File: src/rtl/spi_adc_responder.sv
// SPI slave emulating a dual-channel MCP3202-style ADC, oversampled in the clk domain.
// Returns ch0_val/ch1_val (single-ended) or a saturated pseudo-differential result.
module spi_adc_responder #(
  parameter int DATA_W      = 12,
  parameter int SYNC_STAGES = 2
) (
  input  logic              clk,
  input  logic              rst,
  input  logic              spi_sck,
  input  logic              spi_cs_n,
  input  logic              spi_mosi,
  output logic              spi_miso,
  input  logic [DATA_W-1:0] ch0_val,
  input  logic [DATA_W-1:0] ch1_val,
  output logic              frame_done,
  output logic              frame_abort,
  output logic              last_ch,
  output logic [7:0]        frame_cnt
);

  // state   | meaning
  // S_IDLE  | CS_N high, MISO low
  // S_START | waiting for the start bit, skipping leading zeros
  // S_CFG   | shifting in SGL/DIFF, ODD/SIGN, MSBF
  // S_NULL  | next SCK fall latches result and drives the null bit
  // S_DATA  | shifting the result out MSB first
  // S_TAIL  | frame complete, MISO low until CS_N rises
  typedef enum logic [2:0] {S_IDLE, S_START, S_CFG, S_NULL, S_DATA, S_TAIL} state_t;

  localparam int CW = $clog2(DATA_W + 1);

  logic [SYNC_STAGES-1:0] sck_sync, cs_sync, mosi_sync;
  logic sck_d, cs_d;
  logic sck_s, cs_s, mosi_s;
  logic sck_rise, sck_fall, cs_fall, cs_rise;

  always_ff @(posedge clk or posedge rst) begin
    if (rst) begin
      sck_sync  <= '0;
      cs_sync   <= '1;
      mosi_sync <= '0;
      sck_d     <= 1'b0;
      cs_d      <= 1'b1;
    end else begin
      sck_sync  <= {sck_sync[SYNC_STAGES-2:0], spi_sck};
      cs_sync   <= {cs_sync[SYNC_STAGES-2:0], spi_cs_n};
      mosi_sync <= {mosi_sync[SYNC_STAGES-2:0], spi_mosi};
      sck_d     <= sck_sync[SYNC_STAGES-1];
      cs_d      <= cs_sync[SYNC_STAGES-1];
    end
  end

  assign sck_s    = sck_sync[SYNC_STAGES-1];
  assign cs_s     = cs_sync[SYNC_STAGES-1];
  assign mosi_s   = mosi_sync[SYNC_STAGES-1];
  assign sck_rise = sck_s & ~sck_d;
  assign sck_fall = ~sck_s & sck_d;
  assign cs_fall  = ~cs_s & cs_d;
  assign cs_rise  = cs_s & ~cs_d;

  state_t            state_q, state_d;
  logic [CW-1:0]     cnt_q, cnt_d;
  logic              sgl_q, sgl_d, odd_q, odd_d;
  logic [DATA_W-1:0] shreg_q, shreg_d;
  logic              miso_q, miso_d;
  logic              done_q, done_d, abort_q, abort_d;
  logic              last_ch_q, last_ch_d;
  logic [7:0]        fcnt_q, fcnt_d;
  logic [DATA_W:0]   diff;
  logic [DATA_W-1:0] result;

  // Pseudo-differential: borrow out of the extended subtract means negative, clamp to 0.
  always_comb begin
    diff = odd_q ? ({1'b0, ch1_val} - {1'b0, ch0_val})
                 : ({1'b0, ch0_val} - {1'b0, ch1_val});
    if (sgl_q)
      result = odd_q ? ch1_val : ch0_val;
    else
      result = diff[DATA_W] ? '0 : diff[DATA_W-1:0];
  end

  always_ff @(posedge clk or posedge rst) begin
    if (rst) begin
      state_q   <= S_IDLE;
      cnt_q     <= '0;
      sgl_q     <= 1'b0;
      odd_q     <= 1'b0;
      shreg_q   <= '0;
      miso_q    <= 1'b0;
      done_q    <= 1'b0;
      abort_q   <= 1'b0;
      last_ch_q <= 1'b0;
      fcnt_q    <= '0;
    end else begin
      state_q   <= state_d;
      cnt_q     <= cnt_d;
      sgl_q     <= sgl_d;
      odd_q     <= odd_d;
      shreg_q   <= shreg_d;
      miso_q    <= miso_d;
      done_q    <= done_d;
      abort_q   <= abort_d;
      last_ch_q <= last_ch_d;
      fcnt_q    <= fcnt_d;
    end
  end

  always_comb begin
    state_d   = state_q;
    cnt_d     = cnt_q;
    sgl_d     = sgl_q;
    odd_d     = odd_q;
    shreg_d   = shreg_q;
    miso_d    = miso_q;
    done_d    = 1'b0;
    abort_d   = 1'b0;
    last_ch_d = last_ch_q;
    fcnt_d    = fcnt_q;
    // A new select always restarts the frame, even if the previous CS_N rise was missed.
    if (cs_fall) begin
      state_d = S_START;
      cnt_d   = '0;
      miso_d  = 1'b0;
    end else if (cs_rise) begin
      if (state_q != S_IDLE && state_q != S_TAIL) abort_d = 1'b1;
      state_d = S_IDLE;
      miso_d  = 1'b0;
    end else begin
      case (state_q)
        S_IDLE: miso_d = 1'b0;
        S_START: begin
          if (sck_rise && mosi_s) begin
            state_d = S_CFG;
            cnt_d   = '0;
          end
        end
        S_CFG: begin
          if (sck_rise) begin
            cnt_d = cnt_q + CW'(1);
            if (cnt_q == CW'(0)) sgl_d = mosi_s;
            if (cnt_q == CW'(1)) odd_d = mosi_s;
            if (cnt_q == CW'(2)) state_d = S_NULL;
          end
        end
        S_NULL: begin
          if (sck_fall) begin
            shreg_d   = result;
            miso_d    = 1'b0;
            last_ch_d = odd_q;
            cnt_d     = '0;
            state_d   = S_DATA;
          end
        end
        S_DATA: begin
          if (sck_fall && cnt_q < CW'(DATA_W)) begin
            miso_d  = shreg_q[DATA_W-1];
            shreg_d = {shreg_q[DATA_W-2:0], 1'b0};
            cnt_d   = cnt_q + CW'(1);
          end else if (sck_rise && cnt_q == CW'(DATA_W)) begin
            done_d  = 1'b1;
            fcnt_d  = fcnt_q + 8'd1;
            miso_d  = 1'b0;
            state_d = S_TAIL;
          end
        end
        S_TAIL: miso_d = 1'b0;
        default: begin
          state_d = S_IDLE;
          miso_d  = 1'b0;
        end
      endcase
    end
  end

  assign spi_miso    = miso_q;
  assign frame_done  = done_q;
  assign frame_abort = abort_q;
  assign last_ch     = last_ch_q;
  assign frame_cnt   = fcnt_q;

endmodule

File: config.mk
export PLATFORM = ihp-sg13g2
export DESIGN_NAME = spi_adc_responder
export DESIGN_NICKNAME = d
export VERILOG_FILES = /design/src/rtl/spi_adc_responder.sv
export SDC_FILE = /design/constraint.sdc
export NUM_CORES = 1
export LEC_CHECK = 0
export ABC_AREA = 1
export BUFFER_PORTS_ARGS = -buffer_cell sg13g2_buf_2
export CORE_UTILIZATION = 64
export CTS_CLUSTER_DIAMETER = 40
export DETAILED_ROUTE_END_ITERATION = 6
export HOLD_SLACK_MARGIN = 0.05
export PLACE_DENSITY_LB_ADDON = 0.2
export SETUP_SLACK_MARGIN = 0.5
export SLEW_MARGIN = 20
export SYNTH_ARGS = -nofsm -noshare
export SYNTH_HDL_FRONTEND = slang
export SYNTH_SLANG_ARGS = --single-unit
File: constraint.sdc
create_clock -name clk -period 2.5 [get_ports clk]
set_input_delay 0.125 -clock clk [delete_from_list [all_inputs] [get_ports clk]]
set_output_delay 0.125 -clock clk [all_outputs]
set_load 0.1 [all_outputs]
==> results of run 1 <==
## layout make-up
cell class / instances / area [um^2]
Clock buffer: 9 / 130.6
Clock inverter: 7 / 38.10
Fill cell: 396 / 2005
Inverter: 54 / 315.7
Multi-Input combinational cell: 320 / 2789
Sequential cell: 41 / 2009
Timing Repair Buffer: 63 / 558.8
## per-layer routing
layer   up-vias  share of wire, %  global-route usage [%]
Metal5        -                 0                       0
Metal4        0               4.0                  0.1509
Metal3       71                42                   12.18
Metal2     1189                54                   22.12
Metal1     1515                 -                       -
## cells in the mapped netlist
master    count
nand2_1      82
nor2_1       60
inv_1        48
o21ai_1      45
dfrbpq_1     41
a21oi_1      33
nand2b_1     17
nand3_1      14
nor3_1       14
xnor2_1      12
nor2b_1      10
nand2_2       9
buf_1         6
xor2_1        6
buf_8         5
nor2_2        5
nand4_1       4
and2_1        3
inv_2         3
inv_4         3
a22oi_1       2
nor4_1        2
nand2b_2      1
or2_1         1
## worst max-delay path by stage
stage	to	cells after the start	slack [ps]
floorplan	shreg_q[5]$_DFFE_PP0P_	16	1240
global placement	shreg_q[2]$_DFFE_PP0P_	15	810
detailed placement	shreg_q[1]$_DFFE_PP0P_	15	720
CTS	shreg_q[1]$_DFFE_PP0P_	15	690
global route	shreg_q[1]$_DFFE_PP0P_	15	510
finish	shreg_q[1]$_DFFE_PP0P_	15	690
## cells in the final DEF (no fill, tap or decap), types with 6 or more instances in the layout
cell and instances:
xnor2_1 12, o21ai_1 45, inv_1 55, buf_1 19, nand2_2 9, a21oi_1 33, xor2_1 6, nor2b_1 10
dfrbpq_1 41, nand2_1 82, buf_4 9, nor2_1 60, nor3_1 14, nand3_1 14, nand2b_1 17, buf_2 41
## registers in the layout, summed over array words and instances, names as in the netlist
register / count
sck_sync: 2
cs_sync: 2
frame_cnt: 8
frame_done: 1
cnt_q: 4
last_ch: 1
odd_q: 1
frame_abort: 1
cs_d: 1
state_q: 3
mosi_sync: 2
spi_miso: 1
sck_d: 1
shreg_q: 12
sgl_q: 1
## power by group
part | total [mW] | switching (mW) | internal (mW)
clock network | 0.286 | 0.146 | 0.140
logic | 0.744 | 0.479 | 0.264
registers | 1.14 | 0.0548 | 1.09
## per-stage QoR
step	hold slack [ps]	std cells	area (um^2)	utilization [%]
final	194.8	494	5841	74.45
after global routing	199.4	494	5841	74.45
after CTS	195.5	493	5831	74.33
after detailed placement	186.9	474	5614	71.55
after global placement	184.9	474	5614	71.55
after floorplan	157.2	426	5274	-
## cells by family (layout without fill, tap and decap cells)
group / Yosys count / count (layout) / synth area share [%]
and+or+nand+nor: 222 / 222 / 34.09
AOI/OAI and AO/OA: 80 / 80 / 13.83
buffers and inverters: 65 / 133 / 9.047
DFF: 41 / 41 / 38.08
xor gates and xnor gates: 18 / 18 / 4.954
## repair_timing
item	4_1_cts	5_1_grt
hold buffers	3	0
gates resized for setup	0	1
setup buffers	0	1
setup endpoints to repair	0	7
hold endpoints to repair	3	0
## worst max-delay path: stages, from the launching register on
cell,delay [ps]
dfrbpq_1,260
buf_1,180
buf_2,150
nor3_1,60
o21ai_1,60
nand4_1,210
nand2_2,70
nand2b_2,50
nand2_2,40
nand2_2,60
nand2_2,40
nand2_2,80
buf_1,170
o21ai_1,120
nand2b_1,90
nand2_1,40
==> impl_metrics.ini, run 1 <==
[route]
routed_wl_um = 8787
vias = 2775
first_iter_violations = 185
ant_nets = 0
first_pass_iters = 4
via_per_inst = 5.617
metal2_length_um = 4772
drc = 0
dr_wl_metal4_um = 348
dr_wl_metal3_um = 3667
wl_per_cell_um = 17.79

[clock_network]
clk_latency_ps = 220
path_clk_slew_ps = 50
numClockSinks = 41
tritoncts = built
clock_tree.root_cell = buf_4
htree_levels = 3
cts_buffer_depth = 2
cts-buffers-inserted = 9

[sta]
finalWorstSetupSlack_ps = 688.9
worst_pin_slew_ps = 308.6
setup_viol = 0
hold_viol_final = 0
period_needed_ps = 1811
min_period_over_period_pct = 72.44
fmax_mhz = 552.1
clock_skew_ps = 6.893
rsz0062_at_grt = no
drv_fanout = 0
tns_ps = 0
drv_slew = 0
max_slew_margin_pct = 87.69

[worst_setup_path]
crit_arrival_ps = 1920
crit_type = flop to flop
crit_start = odd_q$_DFFE_PP0P_
critical_path.max_fanout = 8
r2r_slack_ps = 690
reg2reg_depth = 15
critPathLaunchType = flop
crit_required_ps = 2600
r2r-start = odd_q$_DFFE_PP0P_
cp-end-kind = flop
r2r-end = shreg_q[1]$_DFFE_PP0P_

[placed_design]
detailedPlacementHpwl_um = 7208
io_buffers = 40
place_congestion = 0.4738
place_ws_ps = 724.7

[power]
totalPowerFinal_mw = 2.170
p_per_area_mw_per_mm2 = 371.5
ir_drop_v = 0.003585
p_leak_nw = 153.1

[layout]
syn2layout_area_growth_pct = 10.73
drive_above_1_share_pct = 14.37
antenna_cells = 0
nNetsFinal = 518

[floorplanning]
placementRows = 23
die_h_um = 125.8
pin_count = 41
nWellTaps = 0
start_util_pct = 67.23
die-area_mm2 = 0.01582
die_w_um = 125.8
core_area_mm2 = 0.007845

[grt]
grt_remaining_overflow = 0
grt_pass1_vias = 2723
grt_pass1_wl_um = 15310
antenna_found_initial = 0
grt_usage_pct = 8.293
grt_max_degree = 9

[logic_synthesis]
syn_avg_cell_area_um2 = 12.38
seq_area_frac_synth_pct = 38.08
synth-seq-cells = 41
syn-num-nets = 455
ys_warn_count = 1
yosysTopAreaCell = dfrbpq_1
synth_area_mm2 = 0.005274
synth_area_leaders = dfrbpq_1 (38%), nand2_1 (11%), nor2_1 (8.3%)
synth_top_area_share_pct = 38.08
synthDistinctLibCells = 24
syn_inst = 426

[hold_path]
min_from = cs_sync[0]$_DFF_PP1_
min_to = cs_sync[1]$_DFF_PP1_
holdPathStages = 0
hp-class = flop to flop

[outcome]
status = completed

[run]
maxCapViolCount = 0
Note: power is estimated with default switching activity, not from simulation.
==> run 2, diff against run 1 <==
--- a/config.mk
+++ b/config.mk
@@ -7,7 +7,7 @@
 export LEC_CHECK = 0
 export ABC_AREA = 1
 export BUFFER_PORTS_ARGS = -buffer_cell sg13g2_buf_2
-export CORE_UTILIZATION = 64
+export CORE_UTILIZATION = 53
 export CTS_CLUSTER_DIAMETER = 40
 export DETAILED_ROUTE_END_ITERATION = 6
 export HOLD_SLACK_MARGIN = 0.05
==> constraint.sdc (replaced) <==
create_clock -name clk -period 1.5 [get_ports clk]
set_input_delay 0.075 -clock clk [delete_from_list [all_inputs] [get_ports clk]]
set_output_delay 0.075 -clock clk [all_outputs]
set_load 0.1 [all_outputs]
==> impl_metrics.ini, run 2 (synthesized netlist as in run 1, its figures left out) <==
[sta]
tns_ps = 0
min_period_over_period_pct = 99.40
rsz0062_at_grt = yes
drv_fanout = 0
clock_skew_ps = 7.918
max_slew_margin_pct = 90.87
hold_viol_final = 0
setup_viol = 0
drv_slew = 0
fmax_mhz = 670.7
period_needed_ps = 1491
worst_pin_slew_ps = 228.9

[layout]
regMostFlops = shreg_q
multi_input_area_mm2 = 0.003026
regArea_mm2 = 0.002029
fillers = 462
drive_above_1_share_pct = 31.94
nNetsFinal = 597
syn2layout_area_growth_pct = 33.64
largest_reg_flops = 12
final_cell_mix = buf_1 (61), nand2_1 (58), buf_2 (58)
antenna_cells = 0
final_util_pct = 72.19
final_common_cell = buf_1

[route]
drc = 0
routed_wl_um = 11950
first_iter_violations = 263
ant_nets = 0
vias = 3311
via_per_inst = 5.778
first_pass_iters = 4
wl_per_cell_um = 20.85

[grt]
globalRoute.busiestLayer = Metal2
grt_pass1_vias = 3179
grt_usage_pct = 8.682
grt_max_degree = 9
grtUsagemetal3_pct = 12.29
antenna_found_initial = 0
use_metal2_pct = 23.43
use_metal4_pct = 0.3909
grt_remaining_overflow = 0
grt_pass1_wl_um = 18260

[floorplanning]
start_util_pct = 54.01
core_area_mm2 = 0.009765
nWellTaps = 0
die_h_um = 134.8
placementRows = 26
pin_count = 41
die_w_um = 134.8
die-area_mm2 = 0.01816

[outcome]
status = completed

[worst_setup_path]
r2r-start = odd_q$_DFFE_PP0P_
crit_arrival_ps = 1600
cp_cell_sequence = buf_8 -> nand3_1 -> buf_1 -> nand2b_1 -> o21ai_1 -> nand2_2 -> nand2b_2 -> nand2_2 -> nand2_2 -> nand2_2 -> nand2_2 -> buf_1 -> inv_1 -> nand2_1 -> nand2_1 -> nand2_1 -> nand2_1
r2r-end = shreg_q[11]$_DFFE_PP0P_
path_delay_family = simple AND/OR/NAND/NOR gates
crit_type = flop to flop
cp-end-kind = flop
reg2reg_depth = 17
crit_required_ps = 1610
cp_slowest_stage_delay_ps = 250
critical_path.max_fanout = 6
cp_slowest_cell = dfrbpq_2
r2r_slack_ps = 9
critPathLaunchType = flop
path_buf_inv = 4
cp_common_cell = nand2_2

[power]
ir_drop_v = 0.01149
p_per_area_mw_per_mm2 = 637.6
p_leak_nw = 222.3

[clock_network]
numClockSinks = 41
cts_buffer_depth = 2
clk_latency_ps = 230
clock_tree.root_cell = buf_4
tritoncts = built
htree_levels = 3
path_clk_slew_ps = 50
cts-buffers-inserted = 9

[run]
maxCapViolCount = 0

[placed_design]
place_congestion = 0.4838
io_buffers = 40
detailedPlacementHpwl_um = 7363

[hold_path]
hp-class = input pin to async pin
==> run 2: how the worst max path moves through the flow <==
stage,endpoint,from,cells past startpoint,slack [ps]
final,shreg_q[11]$_DFFE_PP0P_,odd_q$_DFFE_PP0P_,17,9
after global routing,shreg_q[11]$_DFFE_PP0P_,odd_q$_DFFE_PP0P_,17,-130
after CTS,shreg_q[3]$_DFFE_PP0P_,odd_q$_DFFE_PP0P_,14,120
after detailed placement,shreg_q[3]$_DFFE_PP0P_,ch0_val[2],17,-20
after global placement,shreg_q[8]$_DFFE_PP0P_,ch0_val[2],17,60
after floorplan,shreg_q[5]$_DFFE_PP0P_,ch0_val[2],16,300
==> run 2: per-stage QoR <==
stage / power [mW] / instance area [um^2] / cells / worst slack (ps) / hold slack [ps]
after global routing: 4.750 / 7049 / 573 / -129.2 / 127.5
final: 4.495 / 7049 / 573 / 8.984 / 150.0
after floorplan: 2.980 / 5431 / 426 / 301.9 / 107.2
after CTS: 4.080 / 6701 / 563 / 120.0 / 125.7
after global placement: 3.207 / 5822 / 480 / 59.46 / 166.1
after detailed placement: 3.242 / 5822 / 480 / -21.80 / 166.0
==> run 2: layout make-up <==
type | count | area share [%]
inverters | 54 | 5.148
flip-flops and latches | 41 | 28.78
clock buffers | 9 | 1.853
repair buffers | 142 | 20.75
clock inverters | 7 | 0.5405
multi-input cells | 320 | 42.93
==> run 2: worst register-to-register path, stage by stage (launching register included) <==
cell      delay (ps)
dfrbpq_2         250
buf_8            100
nand3_1           90
buf_1            100
nand2b_1          80
o21ai_1           60
nand2_2           80
nand2b_2          50
nand2_2           70
nand2_2           50
nand2_2           60
nand2_2           70
buf_1            100
inv_1             30
nand2_1           40
nand2_1           70
nand2_1           60
nand2_1           40
==> run 2: what timing repair did <==
item / 4_1_cts / 5_1_grt
pin swaps: 20 / 24
setup endpoints to repair: 29 / 32
setup buffers: 64 / 10
gates resized for setup: 41 / 42
gates cloned: 0 / 0
hold buffers: 3 / 0
hold endpoints to repair: 3 / 0
==> run 2: per-layer routing <==
metal	vias to the layer above	wire, um
Metal5	-	0
Metal4	0	799
Metal3	139	4545
Metal2	1497	6602
Metal1	1675	-
==> run 2: report_power, final <==
group	switching, mW	internal [mW]
combinational	1.11	0.946
clock	0.260	0.234
sequential	0.120	1.82
total	1.49	3.00
==> run 3, diff against run 2 <==
--- a/config.mk
+++ b/config.mk
@@ -7,7 +7,7 @@
 export LEC_CHECK = 0
 export ABC_AREA = 1
 export BUFFER_PORTS_ARGS = -buffer_cell sg13g2_buf_2
-export CORE_UTILIZATION = 53
+export CORE_UTILIZATION = 45
 export CTS_CLUSTER_DIAMETER = 40
 export DETAILED_ROUTE_END_ITERATION = 6
 export HOLD_SLACK_MARGIN = 0.05
==> constraint.sdc (replaced) <==
create_clock -name clk -period 1.7 [get_ports clk]
set_input_delay 0.085 -clock clk [delete_from_list [all_inputs] [get_ports clk]]
set_output_delay 0.085 -clock clk [all_outputs]
set_load 0.1 [all_outputs]
==> impl_metrics.ini, run 3 (synthesized netlist as in run 1, its figures left out) <==
[worst_setup_path]
endpoint = shreg_q[11]$_DFFE_PP0P_
r2r-end = shreg_q[11]$_DFFE_PP0P_
crit_arrival_ps = 1510
path_buf_inv = 2
cp_num_cells = 19
critPathLaunchType = flop
cp_slowest_stage_delay_ps = 250
crit_required_ps = 1810
cp_cell_sequence = inv_4 -> buf_1 -> nor2_2 -> o21ai_1 -> nand2_1 -> nand2_2 -> nand2_2 -> nand2_2 -> nand2_2 -> nand2_2 -> nand2_2 -> nand2_2 -> nand2_2 -> nand3_1 -> nand2_1 -> nand2_2 -> nand2_2 -> nand2_2 -> nand2_2
cp_common_cell = nand2_2
reg2reg_depth = 19
cp-end-kind = flop
critical_path.max_fanout = 6
cp_slowest_cell = dfrbpq_2
r2r_slack_ps = 300
crit_type = flop to flop
crit_start = odd_q$_DFFE_PP0P_
r2r-start = odd_q$_DFFE_PP0P_
path_delay_family = simple AND/OR/NAND/NOR gates

[floorplanning]
start_util_pct = 46.14
nWellTaps = 0
placementRows = 28
die_w_um = 143.3
core_area_mm2 = 0.01143
die-area_mm2 = 0.02052
die_h_um = 143.3
pin_count = 41

[placed_design]
io_buffers = 40
detailedPlacementHpwl_um = 7331
place_congestion = 0.4661
place_ws_ps = 127.9

[layout]
largest_reg_flops = 12
antenna_cells = 0
nNetsFinal = 582
syn2layout_area_growth_pct = 25.87
final_common_cell = buf_1
regMostFlops = shreg_q
drive_above_1_share_pct = 27.24
final_cell_mix = buf_1 (67), nand2_1 (56), buf_2 (53)

[outcome]
status = completed

[clock_network]
cts-buffers-inserted = 9
numClockSinks = 41
clk_latency_ps = 230
tritoncts = built
path_clk_slew_ps = 40
clock_tree.root_cell = buf_4
cts_buffer_depth = 2
htree_levels = 3

[route]
via_per_inst = 5.315
first_pass_iters = 4
first_iter_violations = 229
dr_wl_metal4_um = 346
drc = 0
wl_per_cell_um = 18.63
dr_wl_metal3_um = 4042
ant_nets = 0
routed_wl_um = 10400
metal2_length_um = 6006
vias = 2966

[grt]
grt_max_degree = 9
grt_pass1_vias = 2928
antenna_found_initial = 0
grt_pass1_wl_um = 16740
grt_remaining_overflow = 0
grt_usage_pct = 7.058

[sta]
min_period_over_period_pct = 82.08
hold_viol_final = 0
drv_slew = 0
max_slew_margin_pct = 91.15
rsz0062_at_grt = yes
clock_skew_ps = 2.696
tns_ps = 0
hold_ws_ps = 192.0
drv_fanout = 0
period_needed_ps = 1395
worst_pin_slew_ps = 222.0
fmax_mhz = 716.6
setup_viol = 0
finalWorstSetupSlack_ps = 304.6

[power]
ir_drop_v = 0.009076
power.internal_mw = 2.383
p_per_area_mw_per_mm2 = 531.5
totalPowerFinal_mw = 3.529
p_leak_nw = 332.5
switchingPower_mw = 1.145
sw_frac_of_total_pct = 32.45
comb_power_share_pct = 40.0
seqPwrFrac_pct = 47.9
p_clk_share_pct = 12.1

[hold_path]
hp-class = input pin to async pin

[run]
maxCapViolCount = 0
[run 3: worst min path at each step]
stage / endpoint / slack [ps] / cells past startpoint
after detailed placement: mosi_sync[0]$_DFF_PP0_ / 180 / 1
final: frame_cnt[1]$_DFFE_PP0P_ / 190 / 2
after global routing: frame_cnt[1]$_DFFE_PP0P_ / 180 / 2
after global placement: mosi_sync[0]$_DFF_PP0_ / 180 / 1
after CTS: shreg_q[0]$_DFFE_PP0P_ / 170 / 5
after floorplan: mosi_sync[0]$_DFF_PP0_ / 120 / 0
[run 3: timing repair]
action / 4_1_cts / 5_1_grt
hold buffers: 3 / 0
setup buffers: 33 / 30
gates resized for setup: 30 / 42
hold endpoints to repair: 3 / 0
pin swaps: 10 / 28
setup endpoints to repair: 26 / 27
[run 3: metal layers]
layer   GRT usage, %  share of wire (%)
Metal2         18.85                 58
Metal3         10.36                 39
Metal4             0                3.3
Metal5             0                  0
[run 3: power by group through the flow]
| stage | registers (mW) | clock network, mW | logic, mW |
|---|---|---|---|
| 2_1_floorplan | 1.73 | 0 | 0.858 |
| 3_3_place_gp | 1.69 | 0 | 1.10 |
| 3_5_place_dp | 1.69 | 0 | 1.11 |
| 4_1_cts | 1.69 | 0.441 | 1.24 |
| 5_1_grt | 1.71 | 0.485 | 1.59 |
| 6_report | 1.69 | 0.426 | 1.41 |
[run 3: cell type report]
cell class	instances	area, um^2
Fill cell	666	4792
Multi-Input combinational cell	320	2994
Sequential cell	41	2025
Timing Repair Buffer	127	1110
Inverter	54	341.1
Clock buffer	9	130.6
Clock inverter	7	38.10
[run 3: through the flow]
stage / utilization, % / area [um^2] / instances
3_3_place_gp: 49.73 / 5685 / 476
5_1_grt: 58.08 / 6639 / 558
6_report: 58.08 / 6639 / 558
3_5_place_dp: 49.73 / 5685 / 476
2_1_floorplan: - / 5323 / 426
4_1_cts: 54.97 / 6283 / 528
[run 3: worst register-to-register path, stage delays in order, from the launching register on]
cell	delay [ps]
dfrbpq_2	250
inv_4	60
buf_1	90
nor2_2	50
o21ai_1	50
nand2_1	60
nand2_2	60
nand2_2	40
nand2_2	60
nand2_2	40
nand2_2	60
nand2_2	40
nand2_2	60
nand2_2	40
nand3_1	90
nand2_1	70
nand2_2	50
nand2_2	30
nand2_2	50
nand2_2	30
